### src/rtl/mem_access_unit_if.sv
// Request/response and data-memory pin bundle for mem_access_unit.
// slave = the unit's view; master = requester plus memory side.
interface mem_access_unit_if;
  logic        req_valid;
  logic        req_ready;
  logic        req_write;
  logic [1:0]  req_size;
  logic        req_unsigned;
  logic [31:0] req_addr;
  logic [31:0] req_wdata;
  logic        resp_valid;
  logic        resp_ready;
  logic [31:0] resp_rdata;
  logic        resp_err;
  logic [31:0] mem_address;
  logic [31:0] mem_writeData;
  logic        mem_memWrite;
  logic        mem_memRead;
  logic [31:0] mem_readData;

  modport slave (
    input  req_valid, req_write, req_size, req_unsigned, req_addr, req_wdata,
    input  resp_ready, mem_readData,
    output req_ready, resp_valid, resp_rdata, resp_err,
    output mem_address, mem_writeData, mem_memWrite, mem_memRead
  );

  modport master (
    output req_valid, req_write, req_size, req_unsigned, req_addr, req_wdata,
    output resp_ready, mem_readData,
    input  req_ready, resp_valid, resp_rdata, resp_err,
    input  mem_address, mem_writeData, mem_memWrite, mem_memRead
  );
endinterface

### src/rtl/mem_access_unit.sv
// Multi-cycle load/store initiator for a word-addressed data memory; latency 1 (error), 2 (load, word store), 3 (sub-word store RMW).
// One request in flight, response held until resp_ready. Define MAU_SUBWORD_EN for byte/half accesses.
module mem_access_unit #(
  parameter int DEPTH = 64
) (
  input logic              CLK,
  input logic              reset,
  mem_access_unit_if.slave bus
);

  typedef enum logic [1:0] {IDLE, RD, WR, RESP} state_t;

  state_t state;
  logic   req_err;

`ifdef MAU_SUBWORD_EN
  logic        wr_q;
  logic        uns_q;
  logic [1:0]  size_q;
  logic [1:0]  lane_q;
  logic [31:0] wdata_q;

  function automatic logic [31:0] load_ext(input logic [31:0] w, input logic [1:0] sz,
                                           input logic [1:0] ln, input logic uns);
    logic [7:0]  b;
    logic [15:0] h;
    b = w[{ln, 3'b000} +: 8];
    h = ln[1] ? w[31:16] : w[15:0];
    case (sz)
      2'b00:   return uns ? {24'b0, b} : {{24{b[7]}}, b};
      2'b01:   return uns ? {16'b0, h} : {{16{h[15]}}, h};
      default: return w;
    endcase
  endfunction

  function automatic logic [31:0] store_merge(input logic [31:0] w, input logic [31:0] d,
                                              input logic [1:0] sz, input logic [1:0] ln);
    logic [31:0] r;
    r = w;
    if (sz == 2'b00) r[{ln, 3'b000} +: 8] = d[7:0];
    else             r[{ln[1], 4'b0000} +: 16] = d[15:0];
    return r;
  endfunction
`endif

  always_comb begin
    req_err = 1'b0;
    if ({2'b00, bus.req_addr[31:2]} >= 32'(DEPTH)) req_err = 1'b1;
`ifdef MAU_SUBWORD_EN
    case (bus.req_size)
      2'b00:   req_err = req_err;
      2'b01:   if (bus.req_addr[0]) req_err = 1'b1;
      2'b10:   if (bus.req_addr[1:0] != 2'b00) req_err = 1'b1;
      default: req_err = 1'b1;
    endcase
`else
    if (bus.req_size != 2'b10 || bus.req_addr[1:0] != 2'b00) req_err = 1'b1;
`endif
  end

  always_ff @(posedge CLK) begin
    if (!reset) begin
      state             <= IDLE;
      bus.req_ready     <= 1'b1;
      bus.resp_valid    <= 1'b0;
      bus.resp_err      <= 1'b0;
      bus.resp_rdata    <= 32'h0;
      bus.mem_memRead   <= 1'b0;
      bus.mem_memWrite  <= 1'b0;
      bus.mem_address   <= 32'h0;
      bus.mem_writeData <= 32'h0;
    end else begin
      case (state)
        IDLE: begin
          if (bus.req_valid) begin
            bus.req_ready <= 1'b0;
`ifdef MAU_SUBWORD_EN
            wr_q    <= bus.req_write;
            uns_q   <= bus.req_unsigned;
            size_q  <= bus.req_size;
            lane_q  <= bus.req_addr[1:0];
            wdata_q <= bus.req_wdata;
`endif
            if (req_err) begin
              state          <= RESP;
              bus.resp_valid <= 1'b1;
              bus.resp_err   <= 1'b1;
              bus.resp_rdata <= 32'h0;
            end else begin
              bus.mem_address <= {2'b00, bus.req_addr[31:2]};
              if (bus.req_write && bus.req_size == 2'b10) begin
                state             <= WR;
                bus.mem_memWrite  <= 1'b1;
                bus.mem_writeData <= bus.req_wdata;
              end else begin
                state           <= RD;
                bus.mem_memRead <= 1'b1;
              end
            end
          end
        end
        RD: begin
          bus.mem_memRead <= 1'b0;
`ifdef MAU_SUBWORD_EN
          if (wr_q) begin
            // sub-word store: splice new lanes into the word just read
            state             <= WR;
            bus.mem_memWrite  <= 1'b1;
            bus.mem_writeData <= store_merge(bus.mem_readData, wdata_q, size_q, lane_q);
          end else begin
            state          <= RESP;
            bus.resp_valid <= 1'b1;
            bus.resp_rdata <= load_ext(bus.mem_readData, size_q, lane_q, uns_q);
          end
`else
          state          <= RESP;
          bus.resp_valid <= 1'b1;
          bus.resp_rdata <= bus.mem_readData;
`endif
        end
        WR: begin
          bus.mem_memWrite <= 1'b0;
          state            <= RESP;
          bus.resp_valid   <= 1'b1;
          bus.resp_rdata   <= 32'h0;
        end
        default: begin
          if (bus.resp_ready) begin
            state          <= IDLE;
            bus.resp_valid <= 1'b0;
            bus.resp_err   <= 1'b0;
            bus.resp_rdata <= 32'h0;
            bus.req_ready  <= 1'b1;
          end
        end
      endcase
    end
  end

endmodule
### src/flat_wrapper.sv
// flat-port wrapper written by rule: the top's interface ports become plain ports
module mem_access_unit_flat 
#(
  parameter int DEPTH = 64
)
  (CLK, reset, bus_req_valid, bus_req_write, bus_req_size, bus_req_unsigned, bus_req_addr, bus_req_wdata, bus_resp_ready, bus_mem_readData, bus_req_ready, bus_resp_valid, bus_resp_rdata, bus_resp_err, bus_mem_address, bus_mem_writeData, bus_mem_memWrite, bus_mem_memRead);
  mem_access_unit_if bus_i ();
  input logic CLK;
  input logic reset;
  input wire logic [$bits(bus_i.req_valid)-1:0] bus_req_valid;
  input wire logic [$bits(bus_i.req_write)-1:0] bus_req_write;
  input wire logic [$bits(bus_i.req_size)-1:0] bus_req_size;
  input wire logic [$bits(bus_i.req_unsigned)-1:0] bus_req_unsigned;
  input wire logic [$bits(bus_i.req_addr)-1:0] bus_req_addr;
  input wire logic [$bits(bus_i.req_wdata)-1:0] bus_req_wdata;
  input wire logic [$bits(bus_i.resp_ready)-1:0] bus_resp_ready;
  input wire logic [$bits(bus_i.mem_readData)-1:0] bus_mem_readData;
  output wire logic [$bits(bus_i.req_ready)-1:0] bus_req_ready;
  output wire logic [$bits(bus_i.resp_valid)-1:0] bus_resp_valid;
  output wire logic [$bits(bus_i.resp_rdata)-1:0] bus_resp_rdata;
  output wire logic [$bits(bus_i.resp_err)-1:0] bus_resp_err;
  output wire logic [$bits(bus_i.mem_address)-1:0] bus_mem_address;
  output wire logic [$bits(bus_i.mem_writeData)-1:0] bus_mem_writeData;
  output wire logic [$bits(bus_i.mem_memWrite)-1:0] bus_mem_memWrite;
  output wire logic [$bits(bus_i.mem_memRead)-1:0] bus_mem_memRead;
  assign bus_i.req_valid = bus_req_valid;
  assign bus_i.req_write = bus_req_write;
  assign bus_i.req_size = bus_req_size;
  assign bus_i.req_unsigned = bus_req_unsigned;
  assign bus_i.req_addr = bus_req_addr;
  assign bus_i.req_wdata = bus_req_wdata;
  assign bus_i.resp_ready = bus_resp_ready;
  assign bus_i.mem_readData = bus_mem_readData;
  assign bus_req_ready = bus_i.req_ready;
  assign bus_resp_valid = bus_i.resp_valid;
  assign bus_resp_rdata = bus_i.resp_rdata;
  assign bus_resp_err = bus_i.resp_err;
  assign bus_mem_address = bus_i.mem_address;
  assign bus_mem_writeData = bus_i.mem_writeData;
  assign bus_mem_memWrite = bus_i.mem_memWrite;
  assign bus_mem_memRead = bus_i.mem_memRead;
  mem_access_unit #(.DEPTH(DEPTH)) u_core (.CLK(CLK), .reset(reset), .bus(bus_i));
endmodule
### config.mk
export PLATFORM = ihp-sg13g2
export DESIGN_NAME = mem_access_unit_flat
export DESIGN_NICKNAME = d
export VERILOG_FILES = /design/src/rtl/mem_access_unit_if.sv /design/src/rtl/mem_access_unit.sv /design/src/flat_wrapper.sv
export SDC_FILE = /design/constraint.sdc
export NUM_CORES = 1
export LEC_CHECK = 0
export BUFFER_PORTS_ARGS = -buffer_cell sg13g2_buf_2
export CAP_MARGIN = 5
export CORE_ASPECT_RATIO = 1.2
export CORE_UTILIZATION = 40
export DETAILED_ROUTE_END_ITERATION = 7
export PLACE_DENSITY = 0.71
export SLEW_MARGIN = 20
export SYNTH_ARGS = -nofsm -noshare
export SYNTH_HDL_FRONTEND = slang
export SYNTH_SLANG_ARGS = --single-unit
### constraint.sdc
create_clock -name CLK -period 2.5 [get_ports CLK]
set_clock_uncertainty 0.1 [all_clocks]
set_input_delay 0.125 -clock CLK [delete_from_list [all_inputs] [get_ports CLK]]
set_output_delay 0.125 -clock CLK [all_outputs]
set_load 0.05 [all_outputs]
### ihp-sg13g2_excerpts/config.mk
# Some lines of ihp-sg13g2/config.mk
# The design's config.mk overrides what is set with ?=.
export DONT_USE_CELLS += \
sg13g2_lgcp_1 \
sg13g2_sighold \
sg13g2_slgcp_1 \
sg13g2_dfrbp_2
export IO_PLACER_V ?= Metal2
export IO_PLACER_H ?= Metal3
export MIN_ROUTING_LAYER    ?= Metal2
export MAX_ROUTING_LAYER    ?= Metal5
### ihp-sg13g2_excerpts/tech.lef
# Some lines of ihp-sg13g2/lef/sg13g2_tech.lef
LAYER Metal1
  TYPE ROUTING ;
  DIRECTION HORIZONTAL ;
  PITCH 0.42 ;
  WIDTH 0.16 ;
END Metal1
LAYER Metal2
  TYPE ROUTING ;
  DIRECTION VERTICAL ;
  PITCH 0.48 ;
  WIDTH 0.20 ;
END Metal2
LAYER Metal3
  TYPE ROUTING ;
  DIRECTION HORIZONTAL ;
  PITCH 0.42 ;
  WIDTH 0.20 ;
END Metal3
LAYER Metal4
  TYPE ROUTING ;
  DIRECTION VERTICAL ;
  PITCH 0.48 ;
  WIDTH 0.20 ;
END Metal4
LAYER Metal5
  TYPE ROUTING ;
  DIRECTION HORIZONTAL ;
  PITCH 0.42 ;
  WIDTH 0.20 ;
END Metal5
# Some lines of ihp-sg13g2/lef/sg13g2_stdcell.lef
SITE CoreSite
  CLASS CORE ;
  SIZE 0.48 BY 3.78 ;
END CoreSite
### ihp-sg13g2_excerpts/setRC.tcl
# Some lines of ihp-sg13g2/setRC.tcl
# kohm/um and pF/um, for estimates until the routed wires are extracted.
set_layer_rc -layer Metal2 -resistance 2.53519E-03 -capacitance 1.69121E-04
set_layer_rc -layer Metal3 -resistance 1.54329E-03 -capacitance 1.82832E-04
set_layer_rc -layer Metal4 -resistance 6.31424E-04 -capacitance 1.66454E-04
set_layer_rc -layer Metal5 -resistance 6.84051E-04 -capacitance 8.57431E-05
set_wire_rc -signal -resistance 2.07259E-03 -capacitance 1.73072E-04
set_wire_rc -clock -resistance 2.48603E-03 -capacitance 1.44812E-04
### ihp-sg13g2_excerpts/cells.lib
/* Excerpt of the cell library that the flow read, with its values unchanged. Cells: for some kinds
   of gate, the type with the most total area after synthesis of the first run. Some cells of the
   worst setup path after synthesis of the first run are included. Some of that path's arcs have
   their delay table, in full. The other tables are samples, cut to their first index points. Other
   cells, attributes and tables are omitted. */
/* ihp-sg13g2/lib/sg13g2_stdcell_typ_1p20V_25C.lib */
library (sg13g2_stdcell_typ_1p20V_25C) {
  delay_model : table_lookup;
  capacitive_load_unit (1,pf);
  leakage_power_unit : "1pW";
  time_unit : "1ns";
  voltage_unit : "1V";
  input_threshold_pct_fall : 50;
  input_threshold_pct_rise : 50;
  nom_temperature : 25;
  nom_voltage : 1.2;
  output_threshold_pct_fall : 50;
  output_threshold_pct_rise : 50;
  slew_lower_threshold_pct_fall : 20;
  slew_lower_threshold_pct_rise : 20;
  slew_upper_threshold_pct_fall : 80;
  slew_upper_threshold_pct_rise : 80;
  operating_conditions (sg13g2_stdcell_typ_1p20V_25C) {
    process : 1;
    temperature : 25;
    voltage : 1.2;
  }
  lu_table_template (TIMING_DELAY_7x7ds1) {
    variable_1 : input_net_transition;
    variable_2 : total_output_net_capacitance;
  }
  power_lut_template (passive_POWER_7x1ds1) {
    variable_1 : input_transition_time;
  }
  cell (sg13g2_a21o_1) {
    area : 12.7008;
    cell_leakage_power : 158.296;
    pin (X) {
      direction : "output";
      function : "((A1*A2)+B1)";
    }
    pin (A1) {
      direction : "input";
      capacitance : 0.00271758;
    }
    pin (A2) {
      direction : "input";
      capacitance : 0.00280734;
    }
    pin (B1) {
      direction : "input";
      capacitance : 0.00263163;
    }
  }
  cell (sg13g2_and2_1) {
    area : 9.072;
    cell_leakage_power : 137.61;
    pin (X) {
      direction : "output";
      function : "(A*B)";
    }
    pin (A) {
      direction : "input";
      capacitance : 0.00254256;
    }
    pin (B) {
      direction : "input";
      capacitance : 0.00253612;
    }
  }
  cell (sg13g2_dfrbpq_1) {
    area : 48.9888;
    cell_leakage_power : 510.516;
    pin (Q) {
      direction : "output";
      function : "IQ";
      timing () {
        related_pin : "CLK";
        timing_sense : non_unate;
        timing_type : rising_edge;
        cell_fall (TIMING_DELAY_7x7ds1) {
          index_1 ("0.0186, 0.0966, 0.174, 0.3294, 0.6408, 1.263, 2.5074");
          index_2 ("0.001, 0.0234, 0.039, 0.0648, 0.108, 0.18, 0.3");
          values ( \
            "0.154285, 0.209118, 0.243731, 0.300859, 0.396453, 0.555453, 0.820278", \
            "0.191894, 0.246853, 0.281603, 0.338701, 0.434144, 0.593605, 0.857955", \
            "0.217177, 0.272107, 0.306819, 0.363899, 0.459339, 0.618299, 0.883161", \
            "0.253708, 0.308658, 0.343414, 0.400468, 0.495945, 0.654813, 0.919667", \
            "0.304544, 0.359502, 0.394272, 0.451322, 0.546755, 0.705678, 0.97054", \
            "0.373717, 0.428682, 0.463415, 0.520528, 0.615938, 0.774976, 1.03977", \
            "0.460282, 0.51517, 0.549932, 0.607023, 0.702482, 0.861511, 1.12629" \
          );
        }
      }
    }
    pin (CLK) {
      direction : "input";
      capacitance : 0.00276968;
      internal_power () {
        rise_power (passive_POWER_7x1ds1) {
          index_1 ("0.0186, 0.0966, 0.174");
          values ( \
            "0.0110468, 0.0106605, 0.0106869" \
          );
        }
      }
    }
    pin (D) {
      direction : "input";
      capacitance : 0.00141962;
    }
    pin (RESET_B) {
      direction : "input";
      capacitance : 0.00508666;
    }
    ff (IQ,IQN) {
      clear : "RESET_B'";
      clocked_on : "CLK";
      next_state : "D";
    }
  }
  cell (sg13g2_nand3_1) {
    area : 9.072;
    cell_leakage_power : 87.1848;
    pin (Y) {
      direction : "output";
      function : "!(A*B*C)";
    }
    pin (A) {
      direction : "input";
      capacitance : 0.00287977;
    }
    pin (B) {
      direction : "input";
      capacitance : 0.00300949;
    }
    pin (C) {
      direction : "input";
      capacitance : 0.00297917;
    }
  }
  cell (sg13g2_nor4_2) {
    area : 21.7728;
    pin (Y) {
      direction : "output";
      function : "!(A+B+C+D)";
      timing () {
        related_pin : "D";
        timing_sense : negative_unate;
        timing_type : combinational;
        cell_rise (TIMING_DELAY_7x7ds1) {
          index_1 ("0.0186, 0.0966, 0.174, 0.3294, 0.6408, 1.263, 2.5074");
          index_2 ("0.001, 0.0468, 0.078, 0.1296, 0.216, 0.36, 0.6");
          values ( \
            "0.0622659, 0.339914, 0.524625, 0.829638, 1.33947, 2.18925, 3.60652", \
            "0.0865372, 0.365531, 0.550956, 0.856861, 1.36738, 2.21835, 3.6346", \
            "0.10441, 0.392836, 0.578081, 0.88404, 1.39485, 2.24543, 3.66182", \
            "0.129409, 0.45039, 0.636735, 0.941819, 1.453, 2.30386, 3.72115", \
            "0.166101, 0.55329, 0.753328, 1.06395, 1.57442, 2.42375, 3.84058", \
            "0.220015, 0.705173, 0.942359, 1.28658, 1.81679, 2.66525, 4.07752", \
            "0.301002, 0.919793, 1.21571, 1.63282, 2.23821, 3.14494, 4.57077" \
          );
        }
      }
    }
    pin (A) {
      direction : "input";
      capacitance : 0.00575888;
    }
    pin (B) {
      direction : "input";
      capacitance : 0.00571716;
    }
    pin (C) {
      direction : "input";
      capacitance : 0.00567206;
    }
    pin (D) {
      direction : "input";
      capacitance : 0.00553397;
    }
  }
}
# The excerpt's cells in the synthesized netlist of the first run

Instances and area:

| library cell                  | count | area of all instances (um^2) |
|---|---|---|
| dfrbpq_1                      | 101   | 4947.9 |
| and2_1                        | 61    | 553.4 |
| a21o_1                        | 33    | 419.1 |
| nand3_1                       | 35    | 317.5 |
| nor4_2                        | 5     | 108.9 |
| types not in the excerpt (21) | 157   | 1446.1 |
| total                         | 392   | 7792.8 |

# Worst setup path after synthesis of the first run, arc by arc

No wires, ideal clock.

Kind: register to register
Launch clock arrival: 0.0000 ns

Arc by arc:

| library cell | pins   | transitions | input transition (ns) | fanout | output load (pF) | arc delay (ns) |
|---|---|---|---|---|---|---|
| dfrbpq_1     | CLK->Q | rise->fall  | 0.0000                | 7      | 0.0199           | 0.1916 |
| nor2_1       | A->Y   | fall->rise  | 0.0687                | 5      | 0.0136           | 0.1338 |
| nand3_1      | B->Y   | rise->fall  | 0.1341                | 1      | 0.0054           | 0.1169 |
| nor4_2       | D->Y   | fall->rise  | 0.0810                | 3      | 0.0095           | 0.1335 |
| buf_4        | A->X   | rise->rise  | 0.1458                | 10     | 0.0423           | 0.1663 |
| buf_8        | A->X   | rise->rise  | 0.0626                | 10     | 0.0312           | 0.0891 |
| nand3_1      | B->Y   | rise->fall  | 0.0308                | 1      | 0.0030           | 0.0696 |
| a21oi_1      | A2->Y  | fall->rise  | 0.0584                | 1      | 0.0014           | 0.0718 |

Data arrival time: 0.9725 ns
Required time: 2.2738 ns
Setup slack: 1.3014 ns

==> results of run 1 <==
repair_timing:
action,CTS,global route
resized for setup,0,0
endpoints found under the hold margin,72,0
hold buffers,73,0
power by group:
group | switching [mW] | internal, mW
sequential | 0.0116 | 2.22
clock | 0.477 | 0.970
combinational | 0.147 | 0.144
routing by layer:
| metal | vias up | GRT usage | part of all wire |
|---|---|---|---|
| Metal5 | - | 0 | 0 |
| Metal4 | 0 | 0.000869 | 0.022 |
| Metal3 | 68 | 0.126 | 0.40 |
| Metal2 | 1864 | 0.239 | 0.58 |
| Metal1 | 2143 | - | - |
cell families (layout without fill, tap and decap cells):
| kind of cell | after synthesis | count (layout) | synth area share |
|---|---|---|---|
| and+or+nand+nor | 141 | 141 | 0.170 |
| DFF | 101 | 101 | 0.635 |
| AOI/OAI and AO/OA | 114 | 114 | 0.149 |
| other | 2 | 103 | 0.00186 |
| buffers and inverters | 34 | 345 | 0.0445 |
state kept, by name, summed over array words and instances (netlist names), 2 cells and up:
register                  flops
u_core.bus.resp_rdata        32
u_core.bus.mem_address       30
u_core.bus.mem_writeData     32
u_core.state                  2
layout make-up:
type | instances | share of cell area
multi-input cells | 255 | 0.202
clock buffers | 17 | 0.0609
tie cells | 103 | 0.0607
flip-flops and latches | 101 | 0.402
inverters | 4 | 0.00177
clock inverters | 11 | 0.00486
repair buffers | 313 | 0.268
Yosys cell counts, types with 2 or more instances:
master / count
dfrbpq_1: 101
and2_1: 61
a21oi_1: 45
nand3_1: 35
o21ai_1: 35
a21o_1: 33
buf_1: 20
nand2_1: 16
nor2_1: 6
buf_8: 5
nor4_2: 5
inv_1: 4
nor3_1: 4
buf_4: 3
nor2b_1: 3
and3_1: 2
buf_2: 2
nand2b_1: 2
nand4_1: 2
nor4_1: 2
how the worst max path moves through the flow:
stage	start	endpoint	slack, ns	depth (start not counted)
final	u_core.state[1]	u_core.bus.mem_address[3]	0.83	7
after global placement	bus_req_addr[18]	u_core.bus.mem_address[5]	0.76	8
after detailed placement	bus_req_addr[8]	u_core.bus.mem_address[4]	0.75	8
after CTS	u_core.state[1]	u_core.bus.mem_address[4]	0.79	7
after global routing	u_core.state[1]	u_core.bus.mem_writeData[23]	0.66	8
after floorplan	u_core.state[1]	u_core.bus.mem_writeData[2]	1.30	7
metrics by stage:
stage,std cells,area [um2],hold slack [ns]
3_5_place_dp,703,10300,0.165
2_1_floorplan,493,8530,0.0904
5_1_grt,804,12300,0.0212
4_1_cts,804,12300,0.0121
3_3_place_gp,703,10300,0.164
6_report,804,12300,0.0279
critical path: cells and delay by family, from the launching register on:
kind            cells  cell delay, ns
buf+inv             2            0.40
compound gates      1            0.05
flops               1            0.22
simple gates        4            0.76
==> qor.yml, run 1 <==
clock_tree:
  cts_num_sinks: 101
  cts-root-buf: "buf_8"
  clk_path_buf_depth: 2
  cts.clk_slew.worst_paths_ns: 0.03
  cts_buffers: 17
  clock_latency_ns: 0.29
  cts_max_level: 4
  post-cts-setup-buffers: 0
  cts_tree: "built"
yosys:
  synth_top_area_cell: "dfrbpq_1"
  syn_inst: 392
  ys.flop_type: "dfrbpq_1"
  syn_area_per_cell_um2: 19.9
  ys_ff_latch: 101
  synth.yosys.seq_area_share: 0.635
  synth.distinct_cells: 26
  yosysWarnings: 1
  synth_area_um2: 7790
  synth_top_area_share: 0.635
  yosys-top-cells-area: "dfrbpq_1 (63%), and2_1 (7.1%), a21o_1 (5.4%), a21oi_1 (5.2%), nand3_1 (4.1%)"
worst_setup_path:
  cp_cell_sequence: "nor2_1 -> and2_1 -> nand4_1 -> buf_1 -> buf_1 -> nand2_1 -> a21oi_1"
  worstReg2RegEnd: "u_core.bus.mem_address[3]"
  r2r_cells: 7
  arrival_ns: 1.73
  cp-end-kind: "flop"
  r2r_start: "u_core.state[1]"
  crit_type: "reg2reg"
  rrSetupSlack_ns: 0.83
  crit_top_cell: "buf_1"
  start_kind: "flop"
  critPathSlowestCell: "nand4_1"
  worst_path_largest_cell_delay_ns: 0.38
  required_ns: 2.56
  path_max_fanout: 8
final_layout:
  multi_input_area_um2: 2480
  final_cell_mix: "buf_2 (202), dfrbpq_1 (101), tiehi (101), dlygate4sd3_1 (73), and2_1 (61)"
  antennaDiodeCount: 0
  final_common_cell: "buf_2"
  areaGrowthSynthToFinish_pct: 58.0
  final_layout_size_suffix_gt1_frac: 0.281
  final_util: 0.643
  register_area_um2: 4950
  fillerInstances: 896
  layout.nets: 899
sta:
  relSlewSlack: 0.827
  drv_fanout: 1
  max_freq_ghz: 0.599
  tightestPinTransition_ns: 0.433
  setup_tns_ns: 0
  finalCritPeriodShare: 0.668
  setup_violations: 0
  setup_slack_ns: 0.830
  rsz0062_at_grt: "no"
  finalCriticalPeriod_ns: 1.67
  finalHoldViolCount: 0
  finalMaxSlewViolations: 0
global_route:
  grt_pass1_vias: 4272
  overflow: 0
  antenna_found_initial: 0
  grt_pass1_wl_um: 30600
  grt_max_degree: 17
  grt_usage: 0.0887
place:
  hpwl_um: 14800
  io_buffers: 201
  gp_congestion: 0.528
  dp_slack_ns: 0.745
detailed_routing:
  viasPerCell: 5.07
  ant_nets: 0
  dr_wl_metal3_um: 8060
  wirelength_um: 20300
  drt-wirelength-per-cell_um: 25.3
  vias: 4075
  drt_iter0_drc: 202
  drc_errors: 0
  metal4_length_um: 451
  wl_metal2_um: 11800
  drt_first_pass_iters: 4
hold_path:
  hold_depth: 4
  whs_endpoint: "u_core.bus.resp_valid"
  hp-start: "bus_req_valid"
  min_path_type: "in2reg"
floorplan:
  die_height_um: 188
  core_region_area_um2: 19200
  ioPinCount: 205
  die-width_um: 162
  dieArea_um2: 30500
  taps: 0
  floorplan.initialDensity: 0.407
  num_rows: 40
power_and_ir_drop:
  power_mw: 3.97
  vdd_drop_max_mv: 7.31
  p_leak_nw: 537
  p_per_area_nw_per_um2: 323
job:
  maxCapViolCount: 0
status:
  status: "complete, but fails checks"
  violations: "max-fanout violations"
(Power assumes the default switching activity.)
==> inputs of run 2 (changes only) <==
- PLACE_DENSITY: 0.71 -> 0.74
- clock period: 2.5 -> 1.5 ns (I/O delays scaled with it)
==> run 2 against run 1 <==
  * The flow still finishes with violations (max-fanout violations)
  * Power is 67% higher
  * Utilization increased by 1.1 points
  * Fmax grew 22%
  * First-iteration DRC count rose by 30%
  * Clock power up 67%
  * Final area up 1.7%
  * Sequential cell count unchanged
  * Sequential power up 67%
  * Critical path type unchanged
==> qor.yml, run 2 (synthesized netlist as in run 1, its figures left out) <==
detailed_routing:
  drc_errors: 0
  wirelength_um: 21500
  drt_first_pass_iters: 4
  vias: 4187
  drt_iter0_drc: 263
  drt-wirelength-per-cell_um: 26.3
  viasPerCell: 5.12
  ant_nets: 0
sta:
  setup_slack_ns: 0.127
  finalCriticalPeriod_ns: 1.37
  finalHoldViolCount: 0
  setup_violations: 0
  finalMaxSlewViolations: 0
  tightestPinTransition_ns: 0.285
  finalCritPeriodShare: 0.916
  relSlewSlack: 0.886
  max_freq_ghz: 0.728
  drv_fanout: 1
worst_setup_path:
  crit_path_start: "u_core.state[0]"
  crit_end: "u_core.bus.mem_writeData[24]"
  cp-end-kind: "flop"
  path_max_fanout: 8
  required_ns: 1.56
  start_kind: "flop"
  crit_type: "reg2reg"
  r2r_cells: 8
  r2r_start: "u_core.state[0]"
  rrSetupSlack_ns: 0.13
  worstReg2RegEnd: "u_core.bus.mem_writeData[24]"
  arrival_ns: 1.44
final_layout:
  areaGrowthSynthToFinish_pct: 60.6
  layout.nets: 913
  fin_area_um2: 12500
  final_layout_size_suffix_gt1_frac: 0.293
  top_regs: "u_core.bus.mem_writeData: 32 flops, u_core.bus.resp_rdata: 32 flops, u_core.bus.mem_address: 30 flops"
  final_cell_mix: "buf_2 (208), tiehi (101), dfrbpq_1 (100), dlygate4sd3_1 (75), and2_1 (61)"
  final_common_cell: "buf_2"
  antennaDiodeCount: 0
power_and_ir_drop:
  p_leak_nw: 523
  swShare: 0.161
  p_per_area_nw_per_um2: 531
  p_int_mw: 5.57
  p_comb_frac: 0.076
  share_seq_of_total_power: 0.561
  p_switching_mw: 1.07
  vdd_drop_max_mv: 7.86
  clock_power_share: 0.364
floorplan:
  num_rows: 40
  dieArea_um2: 30500
  die_height_um: 188
  taps: 0
  core_region_area_um2: 19200
  floorplan.initialDensity: 0.407
  ioPinCount: 205
  die-width_um: 162
clock_tree:
  cts-root-buf: "buf_8"
  clock_latency_ns: 0.29
  cts_max_level: 4
  cts_buffers: 17
  cts_num_sinks: 101
  cts.clk_slew.worst_paths_ns: 0.03
  clk_path_buf_depth: 2
  cts_tree: "built"
global_route:
  grt_pass1_vias: 4307
  overflow: 0
  grt_max_degree: 17
  grt_usage: 0.0949
  grt_pass1_wl_um: 32500
  antenna_found_initial: 0
place:
  io_buffers: 201
  dpl_cell_area_um2: 10400
  gp_congestion: 0.572
  hpwl_um: 15700
  dp_slack_ns: 0.000614
status:
  status: "complete, but fails checks"
  violations: "max-fanout violations"
job:
  maxCapViolCount: 0
hold_path:
  min_path_type: "in2reg"
  hold_depth: 4
==> run 2: changes by cell type in the layout (fill, tap and decap cells not counted), sizes merged <==
cell and change:
buf +12, dlygate4sd3 +2
==> run 2: worst max-delay path, stage by stage, from the launching register on <==
cell and delay (ns):
dfrbpq_2 0.20, nor2_2 0.12, nand3_1 0.12, nor4_2 0.20
buf_8 0.14, buf_8 0.09, buf_2 0.08, nand3_1 0.09
a21oi_1 0.09
==> run 2: final cells by class <==
class / instances / area [um2]
clock buffer: 17 / 749
sequential: 101 / 4950
timing repair buffer: 327 / 3500
multi-input combinational: 255 / 2490
fill: 908 / 6640
tie: 103 / 748
inverter: 4 / 21.8
clock inverter: 11 / 59.9
==> run 2: metal layers <==
layer / up-vias / wire, um / track usage
Metal1: 2169 / - / -
Metal2: 1922 / 12400 / 0.260
Metal3: 96 / 8550 / 0.132
Metal4: 0 / 575 / 0.000724
Metal5: - / 0 / 0
==> run 2: worst min-delay path by stage <==
stage,from,endpoint,slack (ns)
6_report,bus_req_write,u_core.state[1],0.03
3_5_place_dp,reset,u_core.bus.req_ready,0.15
2_1_floorplan,reset,u_core.bus.req_ready,0.04
4_1_cts,bus_req_write,u_core.state[1],0.03
5_1_grt,bus_req_write,u_core.state[1],0.04
3_3_place_gp,reset,u_core.bus.req_ready,0.15
==> run 2: power groups by stage <==
stage | combinational [mW] | clock, mW | sequential (mW)
floorplan | 0.129 | 0 | 3.83
global placement | 0.356 | 0 | 3.75
detailed placement | 0.361 | 0 | 3.76
CTS | 0.486 | 2.48 | 3.72
global route | 0.541 | 2.58 | 3.72
finish | 0.504 | 2.42 | 3.72
==> run 2: repair_timing <==
action                                  in CTS  in global routing
hold buffers                                75                  0
pin swaps                                    0                 11
endpoints found under the setup margin       2                 17
setup buffers                                0                  4
endpoints found under the hold margin       76                  0
resized for setup                            1                  4
==> run 2: through the flow <==
step / util / hold slack [ns] / cells / power [mW] / setup TNS (ns)
final: 0.653 / 0.0269 / 818 / 6.64 / 0
after floorplan: - / 0.0404 / 493 / 3.96 / 0
after global placement: 0.545 / 0.148 / 711 / 4.11 / 0
after detailed placement: 0.545 / 0.152 / 711 / 4.12 / 0
after CTS: 0.651 / 0.0331 / 814 / 6.68 / 0
after global routing: 0.653 / 0.0367 / 818 / 6.85 / -0.00726
